`src/rtl/mips_pkg.sv`:
```
// Shared encodings for the MIPS pipeline: opcodes, funct codes, ALU control
// values and the decoded control bundle.
package mips_pkg;

    localparam int REG_IDX_W = 5;

    typedef enum logic [5:0] {
        OP_RTYPE = 6'h00,
        OP_J     = 6'h02,
        OP_BEQ   = 6'h04,
        OP_BNE   = 6'h05,
        OP_ADDI  = 6'h08,
        OP_LW    = 6'h23,
        OP_SW    = 6'h2B
    } opcode_e;

    localparam logic [5:0] FN_ADD = 6'h20;
    localparam logic [5:0] FN_SUB = 6'h22;
    localparam logic [5:0] FN_AND = 6'h24;
    localparam logic [5:0] FN_OR  = 6'h25;
    localparam logic [5:0] FN_SLT = 6'h2A;

    typedef enum logic [2:0] {
        ALU_AND = 3'b000,
        ALU_OR  = 3'b001,
        ALU_ADD = 3'b010,
        ALU_SUB = 3'b110,
        ALU_SLT = 3'b111
    } alu_ctrl_e;

    localparam logic [31:0] NOP_INSTR = 32'h0000_0000;

    typedef struct packed {
        logic      reg_write;
        logic      mem_to_reg;
        logic      mem_write;
        logic      alu_src;
        logic      reg_dst;
        logic      branch;
        alu_ctrl_e alu_ctrl;
        logic      illegal;
    } ctrl_t;

endpackage

```
`src/rtl/reg_file.sv`:
```
// Register file: two asynchronous read ports with write-through, one
// synchronous write port; register 0 is hardwired to zero.
module reg_file
    import mips_pkg::*;
#(
    parameter int REG_COUNT = 32,
    parameter int DATA_W    = 32
) (
    input  logic                 clk,
    input  logic                 rst,
    input  logic [REG_IDX_W-1:0] ra1,
    input  logic [REG_IDX_W-1:0] ra2,
    output logic [DATA_W-1:0]    rd1,
    output logic [DATA_W-1:0]    rd2,
    input  logic                 we,
    input  logic [REG_IDX_W-1:0] wa,
    input  logic [DATA_W-1:0]    wd
);

    logic [DATA_W-1:0] regs_q [REG_COUNT];
    logic [DATA_W-1:0] regs_d [REG_COUNT];
    logic              wr_en;

    assign wr_en = we && (wa != '0) && (int'(wa) < REG_COUNT);

    always_comb begin
        regs_d = regs_q;
        if (wr_en) begin
            regs_d[wa] = wd;
        end
    end

    always_ff @(posedge clk) begin
        if (rst) begin
            regs_q <= '{default: '0};
        end else begin
            regs_q <= regs_d;
        end
    end

    // A read of the register being written this cycle sees the new value.
    always_comb begin
        rd1 = '0;
        rd2 = '0;
        if (ra1 != '0 && int'(ra1) < REG_COUNT) begin
            rd1 = (wr_en && wa == ra1) ? wd : regs_q[ra1];
        end
        if (ra2 != '0 && int'(ra2) < REG_COUNT) begin
            rd2 = (wr_en && wa == ra2) ? wd : regs_q[ra2];
        end
    end

endmodule

```
`src/rtl/decode_stage.sv`:
```
// MIPS decode stage: IF/ID register, register file, control decoder,
// sign extension and early branch/jump resolution.
module decode_stage
    import mips_pkg::*;
#(
    parameter int ADDRESS_WIDTH = 32,
    parameter int INSTR_WIDTH   = 32,
    parameter int REG_COUNT     = 32
) (
    input  logic                     i_CLK,
    input  logic                     i_RST,
    input  logic [INSTR_WIDTH-1:0]   i_InstrF,
    input  logic [ADDRESS_WIDTH-1:0] i_PCPlus4F,
    input  logic                     i_StallD,
    input  logic                     i_ForwardAD,
    input  logic                     i_ForwardBD,
    input  logic [31:0]              i_ALUOutM,
    input  logic                     i_RegWriteW,
    input  logic [REG_IDX_W-1:0]     i_WriteRegW,
    input  logic [31:0]              i_ResultW,
    output logic [ADDRESS_WIDTH-1:0] o_PCNextD,
    output logic                     o_PCSrcD,
    output logic                     o_LoadD,
    output logic [31:0]              o_RD1D,
    output logic [31:0]              o_RD2D,
    output logic [REG_IDX_W-1:0]     o_RsD,
    output logic [REG_IDX_W-1:0]     o_RtD,
    output logic [REG_IDX_W-1:0]     o_RdD,
    output logic [31:0]              o_SignImmD,
    output logic                     o_RegWriteD,
    output logic                     o_MemtoRegD,
    output logic                     o_MemWriteD,
    output logic                     o_ALUSrcD,
    output logic                     o_RegDstD,
    output logic                     o_BranchD,
    output logic [2:0]               o_ALUControlD,
    output logic                     o_ValidD,
    output logic                     o_IllegalD
);

    logic [INSTR_WIDTH-1:0]   instr_q, instr_d;
    logic [ADDRESS_WIDTH-1:0] pcplus4_q, pcplus4_d;
    logic                     valid_q, valid_d;

    logic                     pcsrc;
    ctrl_t                    ctrl;
    logic                     is_illegal;
    logic [5:0]               funct;
    opcode_e                  opcode;
    logic [31:0]              rd1, rd2, cmp_a, cmp_b;
    logic                     eq, is_beq, is_bne, is_j;
    logic [31:0]              sign_imm;
    logic [ADDRESS_WIDTH-1:0] branch_tgt, jump_tgt;

    // IF/ID register: stall holds, a redirect flushes, otherwise load.
    always_comb begin
        instr_d   = i_InstrF;
        pcplus4_d = i_PCPlus4F;
        valid_d   = 1'b1;
        if (i_StallD) begin
            instr_d   = instr_q;
            pcplus4_d = pcplus4_q;
            valid_d   = valid_q;
        end else if (pcsrc) begin
            instr_d = '0;
            valid_d = 1'b0;
        end
    end

    always_ff @(posedge i_CLK) begin
        if (i_RST) begin
            instr_q   <= '0;
            pcplus4_q <= '0;
            valid_q   <= 1'b0;
        end else begin
            instr_q   <= instr_d;
            pcplus4_q <= pcplus4_d;
            valid_q   <= valid_d;
        end
    end

    assign opcode = opcode_e'(instr_q[31:26]);
    assign funct  = instr_q[5:0];

    always_comb begin
        ctrl       = '0;
        is_illegal = 1'b0;
        case (opcode)
            OP_RTYPE: begin
                if (instr_q != NOP_INSTR) begin
                    ctrl.reg_write = 1'b1;
                    ctrl.reg_dst   = 1'b1;
                    case (funct)
                        FN_ADD:  ctrl.alu_ctrl = ALU_ADD;
                        FN_SUB:  ctrl.alu_ctrl = ALU_SUB;
                        FN_AND:  ctrl.alu_ctrl = ALU_AND;
                        FN_OR:   ctrl.alu_ctrl = ALU_OR;
                        FN_SLT:  ctrl.alu_ctrl = ALU_SLT;
                        default: is_illegal    = 1'b1;
                    endcase
                end
            end
            OP_LW: begin
                ctrl.reg_write  = 1'b1;
                ctrl.mem_to_reg = 1'b1;
                ctrl.alu_src    = 1'b1;
                ctrl.alu_ctrl   = ALU_ADD;
            end
            OP_SW: begin
                ctrl.mem_write = 1'b1;
                ctrl.alu_src   = 1'b1;
                ctrl.alu_ctrl  = ALU_ADD;
            end
            OP_ADDI: begin
                ctrl.reg_write = 1'b1;
                ctrl.alu_src   = 1'b1;
                ctrl.alu_ctrl  = ALU_ADD;
            end
            OP_BEQ, OP_BNE: begin
                ctrl.branch   = 1'b1;
                ctrl.alu_ctrl = ALU_SUB;
            end
            OP_J: ;
            default: is_illegal = 1'b1;
        endcase
        // Bubbles and unsupported encodings must not reach execute with side effects.
        if (!valid_q || is_illegal) begin
            ctrl = '0;
        end
        ctrl.illegal = valid_q & is_illegal;
    end

    reg_file #(
        .REG_COUNT (REG_COUNT),
        .DATA_W    (32)
    ) u_reg_file (
        .clk (i_CLK),
        .rst (i_RST),
        .ra1 (instr_q[25:21]),
        .ra2 (instr_q[20:16]),
        .rd1 (rd1),
        .rd2 (rd2),
        .we  (i_RegWriteW),
        .wa  (i_WriteRegW),
        .wd  (i_ResultW)
    );

    assign sign_imm   = {{16{instr_q[15]}}, instr_q[15:0]};
    assign branch_tgt = pcplus4_q + ADDRESS_WIDTH'({sign_imm[29:0], 2'b00});
    assign jump_tgt   = {pcplus4_q[ADDRESS_WIDTH-1:28], instr_q[25:0], 2'b00};

    assign cmp_a  = i_ForwardAD ? i_ALUOutM : rd1;
    assign cmp_b  = i_ForwardBD ? i_ALUOutM : rd2;
    assign eq     = (cmp_a == cmp_b);
    assign is_beq = (opcode == OP_BEQ);
    assign is_bne = (opcode == OP_BNE);
    assign is_j   = (opcode == OP_J);

    // Gating with the stall keeps a compare on stale operands from redirecting fetch.
    assign pcsrc = valid_q & ~i_StallD & ((is_beq & eq) | (is_bne & ~eq) | is_j);

    assign o_PCSrcD      = pcsrc;
    assign o_PCNextD     = is_j ? jump_tgt : branch_tgt;
    assign o_LoadD       = ~i_RST;
    assign o_RD1D        = rd1;
    assign o_RD2D        = rd2;
    assign o_RsD         = instr_q[25:21];
    assign o_RtD         = instr_q[20:16];
    assign o_RdD         = instr_q[15:11];
    assign o_SignImmD    = sign_imm;
    assign o_RegWriteD   = ctrl.reg_write;
    assign o_MemtoRegD   = ctrl.mem_to_reg;
    assign o_MemWriteD   = ctrl.mem_write;
    assign o_ALUSrcD     = ctrl.alu_src;
    assign o_RegDstD     = ctrl.reg_dst;
    assign o_BranchD     = ctrl.branch;
    assign o_ALUControlD = ctrl.alu_ctrl;
    assign o_ValidD      = valid_q;
    assign o_IllegalD    = ctrl.illegal;

endmodule

```
`config.mk`:
```
export PLATFORM = ihp-sg13g2
export DESIGN_NAME = decode_stage
export DESIGN_NICKNAME = d
export VERILOG_FILES = /design/src/rtl/mips_pkg.sv /design/src/rtl/reg_file.sv /design/src/rtl/decode_stage.sv
export SDC_FILE = /design/constraint.sdc
export NUM_CORES = 2
export LEC_CHECK = 0
export ABC_AREA = 1
export BUFFER_PORTS_ARGS = -buffer_cell sg13g2_buf_4
export CORE_AREA = 17 17 613 468
export DETAILED_ROUTE_END_ITERATION = 7
export DIE_AREA = 0 0 630 485
export PLACE_DENSITY_LB_ADDON = 0.05
export SLEW_MARGIN = 0
export SYNTH_ARGS = -nofsm -noshare
export SYNTH_HDL_FRONTEND = slang
export SYNTH_SLANG_ARGS = --single-unit
```
`constraint.sdc`:
```
create_clock -name i_CLK -period 2.1 [get_ports i_CLK]
set_input_delay 0 -clock i_CLK [delete_from_list [all_inputs] [get_ports i_CLK]]
set_output_delay 0 -clock i_CLK [all_outputs]
set_load 0.03 [all_outputs]
```
# Yosys cells after proc, flatten, opt, wreduce, memory -nomap -nowiden
# Cells that the tools add are included.
# Widths: inputs -> output; s select.
# word_totals
output_inout_bits,156
reg_bits,1089
wordCells,115
# classes
n_bitwise,13
reduce_logical,16
mux,32
order_cmp,4
add_sub_neg,1
n_eq_ne,14
# ops
operator,count
$bwmux 1024,1
$mux 32,13
$bmux 32 s5,2
$demux 32 s5,1
$eq 6x6->1 const B,7
$add 32x32->32,1
$eq 32x32->1,1
$reduce_bool 32->1,1
$ge 6x6->1 const B,3
$not 5->6,3
$reduce_bool 5->1,3
$eq 6x3->1 const B,2
$pmux 3 s4,1
$eq 5x5->1,2
$mux 10,1
$mux 1,9
$pmux 3 s3,1
$eq 6x2->1 const B,1
$eq 6x4->1 const B,1
$logic_not 6->1,1
$lt 6x1->1 const B,1
$reduce_or 6->1,1
$and 1x1->1,5
$reduce_or 5->1,1
9 further kinds,17

# Logic depth before layout (Yosys ltp)
# depth
word_depth,14
ltp_mapped,29

# Cells and area by module
# A second synthesis with hierarchy kept.
# hier_totals
hier_cells,9995
area_unflattened_um2,132589.6
# modules_own_cells
module,cells_each,seq_area_each_um2,area_per_inst_um2,instances
reg_file,9121,48596.9,122252.5,1
decode_stage,874,3184.3,10337.1,1

# Worst setup path after synthesis
# No wires, ideal clock.
# synth_path
path_kind,reg-to-reg
from,register instr_q[23]
to,register valid_q (netlist: o_ValidD)
stages_incl_launch_ff,29
setup_time_ps,120
slack_ps,-321
required_time_ps,1980
t_arrival_ps,2301
n_path_buf,7
path_cell_list,dfrbpq_1 > buf_16 > inv_4 > buf_16 > nor2_2 > buf_8 > buf_16 > buf_16 > a221oi_1 > and2_1 > o21ai_1 > nand2_1 > o21ai_1 > nand2_1 > nand2_1 > xnor2_1 > nand2_1 > nor2_2 > nand2_1 > nor2_2 > nand2_1 > nand2_1 > nand3_1 > nand2_2 > nand2_2 > buf_8 > buf_16 > inv_2 > nor2_1
# synth_between
elab_chain_len,14
elab_cells_between_ends,18
classes_between,eq/ne: 2; mux: 7; bitwise: 7; reduce/logical: 2
# synth_rtl
element,line_no,rtl
"start, declared",decode_stage.sv:41,"logic [INSTR_WIDTH-1:0] instr_q, instr_d;"
"start signal, assigned",decode_stage.sv:76,instr_q <= instr_d;
$not 5->6 (not written as such),reg_file.sv:46,rd1 = (wr_en && wa == ra1) ? wd : regs_q[ra1];
$bmux 32 s5,reg_file.sv:46,
$mux 32 (not written as such) (2 in series),reg_file.sv:46,
$mux 32,reg_file.sv:46,
$mux 32 *,reg_file.sv:45,if (ra1 != '0 && int'(ra1) < REG_COUNT) begin
named net o_RD1D[7],decode_stage.sv:24,"output logic [31:0] o_RD1D,"
$mux 32 *,decode_stage.sv:152,assign cmp_a = i_ForwardAD ? i_ALUOutM : rd1;
$eq 32x32->1 *,decode_stage.sv:154,assign eq = (cmp_a == cmp_b);
$not 1->1,decode_stage.sv:160,assign pcsrc = valid_q & ~i_StallD & ((is_beq & eq) | (is_bne & ~eq) | is_j);
$and 1x1->1,decode_stage.sv:160,
$or 1x1->1 * (2 in series),decode_stage.sv:160,
$and 1x1->1 *,decode_stage.sv:160,
named net o_PCSrcD,decode_stage.sv:22,"output logic o_PCSrcD,"
$mux 1 *,decode_stage.sv:64,end else if (pcsrc) begin
"end signal, assigned",decode_stage.sv:78,valid_q <= valid_d;
"end, declared",decode_stage.sv:43,"logic valid_q, valid_d;"
# The timed path passes the listed nets; every way through them passes the cells marked *. The select of a mux whose other input is x is not followed.
# A chain may end at the register's enable or synchronous reset.

# Final worst setup path
# layout_path
from,register instr_q[23]
to,output port o_PCSrcD
# layout_between
elab_chain_len,13
elab_cells_between_ends,17
classes_between,eq/ne: 2; mux: 6; bitwise: 7; reduce/logical: 2
# layout_rtl
element,line_no
$not 5->6 (not written as such),reg_file.sv:46
$bmux 32 s5,reg_file.sv:46
$mux 32 (not written as such) (2 in series),reg_file.sv:46
$mux 32,reg_file.sv:46
$mux 32 *,reg_file.sv:45
$mux 32 *,decode_stage.sv:152
$eq 32x32->1 *,decode_stage.sv:154
$not 1->1,decode_stage.sv:160
$and 1x1->1,decode_stage.sv:160
$or 1x1->1 * (2 in series),decode_stage.sv:160
$and 1x1->1 *,decode_stage.sv:160
"end, declared",decode_stage.sv:22
# Mark *: on every way between the ends. The rest lies on a longest branch, timed or not. The select of a mux whose other input is x is not followed.

==> impl_metrics.yaml <==
outcome:
  status: "finished, violations left"
  violations: "fanout limit, setup timing"
setup_path:
  timing.critical_path.buf_inv: 14
  slowest_delay_ps: 250
  cpMostUsedCell: "buf_8"
  startpoint_type: "flop"
  worst_ep_arrival_time_ps: 3550
  required_ps: 2100
  crit_family: "simple AND/OR/NAND/NOR gates"
  critPathCaptureType: "primary output"
  crit_type: "flop to primary output"
  slowest_stage: "dfrbpq_2"
  critPathMaxFanout: 5
clock_network:
  cts-root-buf: "buf_16"
  clock_sinks: 1057
  clock_path_buffers: 4
  htreeDepth: 5
  clk_latency_ps: 450
  cts_made_buffers: 182
  clkTransAtPathRegs_ps: 30
  cts_tree: "built"
yosys:
  synth_top_area_share_pct: 43.3
  syn_avg_cell_area_um2: 13.7
  synth_top_area_cell: "dfrbpq_1"
  synth_cell_types: 35
  synth_seq_cells: 1057
  syn_area_um2: 119000
  seq_area_frac_synth_pct: 43.3
  ys_warn_count: 1
  synth.area.top_cells: "dfrbpq_1, a21oi_1, o21ai_1"
  postSynthCellCount: 8698
detailed_routing:
  wirelength_mm: 436
  drtAntennaViolNets: 0
  firstDrtPassIters: 5
  via_per_inst: 6.23
  dr_total_vias: 77428
  wl_per_cell_um: 35.1
  drt-initial-drc-count: 6300
  drc_errors: 0
sta:
  fmax_mhz: 282
  layout_setup_ws_ps: -1450
  slew_headroom_pct: 77.0
  tightest_slew_ps: 576
  slew_viol_final: 0
  drv_fanout: 3
  fin_crit_ps: 3550
  rsz0062_at_grt: "true"
  hold_violations: 0
  setup_viol: 122
  fin_crit_sh_pct: 169
  finClkSkew_ps: 18.2
placement:
  globalplace.congestion: 0.555
  pre_cts_ws_ps: -1470
  dpl.hpwl_mm: 346
  io_buffers: 294
floorplanning:
  dieArea_um2: 306000
  die_h_um: 485
  fp.dieW_um: 630
  start_util_pct: 45.0
  pin_count: 295
  core_area_um2: 266000
  rows: 118
  n_tap_cell: 0
power_and_ir_drop:
  total_leakage_power_nw: 7460
  ir_worst_vdd_mv: 11.5
  p_per_area_nw_per_um2: 338
grt:
  grt_pass1_vias: 72680
  antenna_found_initial: 8
  overflow: 0
  grt_first_pass_wirelength_mm: 608
  track_usage_pct: 17.7
  grt_max_degree: 17
layout:
  area_growth_pct: 35.8
  drive_gt1_share_pct: 11.8
  n_fill_cell: 14746
  multi_input_area_um2: 52000
  regArea_um2: 51800
  nets: 12555
  layout_commonest_cell: "buf_1"
  final_util_pct: 61.1
  final_cell_mix: "buf_1, a21oi_1, o21ai_1, tiehi, dfrbpq_1"
min_path:
  hold_class: "input pin to flop"
job:
  maxCapViolations: 0
-- cell families after synthesis --
kind of cell	share of synthesized area, %
DFF	43.3
AOI/OAI and AO/OA	31.3
other	0.00608
muxes	0.0608
and+or+nand+nor	10.9
buffers and inverters	13.4
xor gates and xnor gates	0.923
-- cell usage after synthesis --
cell / number
nand3b_1: 6
dfrbpq_1: 1057
xor2_1: 35
inv_8: 1
inv_4: 4
a21oi_1: 1844
buf_4: 161
nand2_2: 38
nor2b_1: 17
nor3_1: 32
and2_1: 40
tiehi: 1
mux2_1: 4
inv_1: 1003
nor2_1: 180
nor2_2: 9
o21ai_1: 1753
a22oi_1: 241
nand2_1: 728
inv_2: 8
a221oi_1: 51
nand2b_2: 5
nand4_1: 40
nand2b_1: 82
a21o_1: 91
a21oi_2: 16
xnor2_1: 41
buf_16: 12
buf_8: 106
and3_1: 4
buf_2: 118
nand3_1: 411
buf_1: 555
nor4_1: 3
nor3_2: 1
-- per-stage QoR --
| step | cell area [um^2] | power [mW] | cells | TNS, ps | hold WS, ps |
|---|---|---|---|---|---|
| after floorplan | 127000 | 31.2 | 9754 | -8690 | 112 |
| after global placement | 147000 | 34.1 | 12033 | -52140 | 170 |
| after detailed placement | 147000 | 34.1 | 12035 | -51440 | 174 |
| after CTS | 159000 | 54.1 | 12365 | -78540 | 1.01 |
| after global routing | 162000 | 56.0 | 12422 | -94790 | 5.70 |
| final | 162000 | 54.8 | 12429 | -65360 | 128 |
-- worst reg2reg max path: cells and delay by family (launching register included) --
family | cells | stage delay [ps]
buf+inv | 10 | 920
simple gates | 16 | 1540
compound gates | 3 | 380
xor+xnor | 1 | 220
flops | 1 | 250
-- area by class of cell --
cell class | count | area share, %
Multi-Input combinational cell | 5672 | 32.0
Sequential cell | 1057 | 31.9
Timing Repair Buffer | 3430 | 22.5
Clock buffer | 188 | 5.26
Tie cell | 1057 | 4.73
Inverter | 1016 | 3.50
Antenna cell | 8 | 0.0268
Clock inverter | 1 | 0.00335
-- report_power, final --
| group | internal [mW] | switching (mW) | total, mW |
|---|---|---|---|
| clock | 13.0 | 6.97 | 20.0 |
| sequential | 27.7 | 0.140 | 27.8 |
| combinational | 2.77 | 4.23 | 7.00 |
-- layer usage --
metal | vias up | GRT usage, % | routed length, um
Metal5 | - | 0.138 | 2470
Metal4 | 175 | 2.14 | 38500
Metal3 | 4234 | 30.7 | 205000
Metal2 | 36206 | 38.8 | 190000
Metal1 | 36813 | - | -
-- timing repair --
item                                   4_1_cts  5_1_grt
endpoints found under the hold margin      557        8
setup buffers                               10       62
setup endpoints to repair                  128      133
pin swaps                                   21       94
gates cloned                                 0        0
hold buffers                               133        1
gates resized for setup                    143      428
-- registers in the layout (all words and copies together), names as in the netlist --
register           flops
o_ValidD               1
instr_q               32
u_reg_file.regs_q    992
pcplus4_q             32
-- path summary, 6_finish.rpt --
| kind | start | to | slack, ps | depth (start not counted) |
|---|---|---|---|---|
| setup / recovery | instr_q[23] | o_PCSrcD | -1450 | 31 |
| hold reg to reg | u_reg_file.regs_q[817] | u_reg_file.regs_q[817] | 300 | 2 |
| hold / removal | i_InstrF[26] | instr_q[26] | 130 | 4 |
| setup reg to reg | instr_q[23] | instr_q[29] | -1390 | 30 |
(Power assumes the default switching activity.)
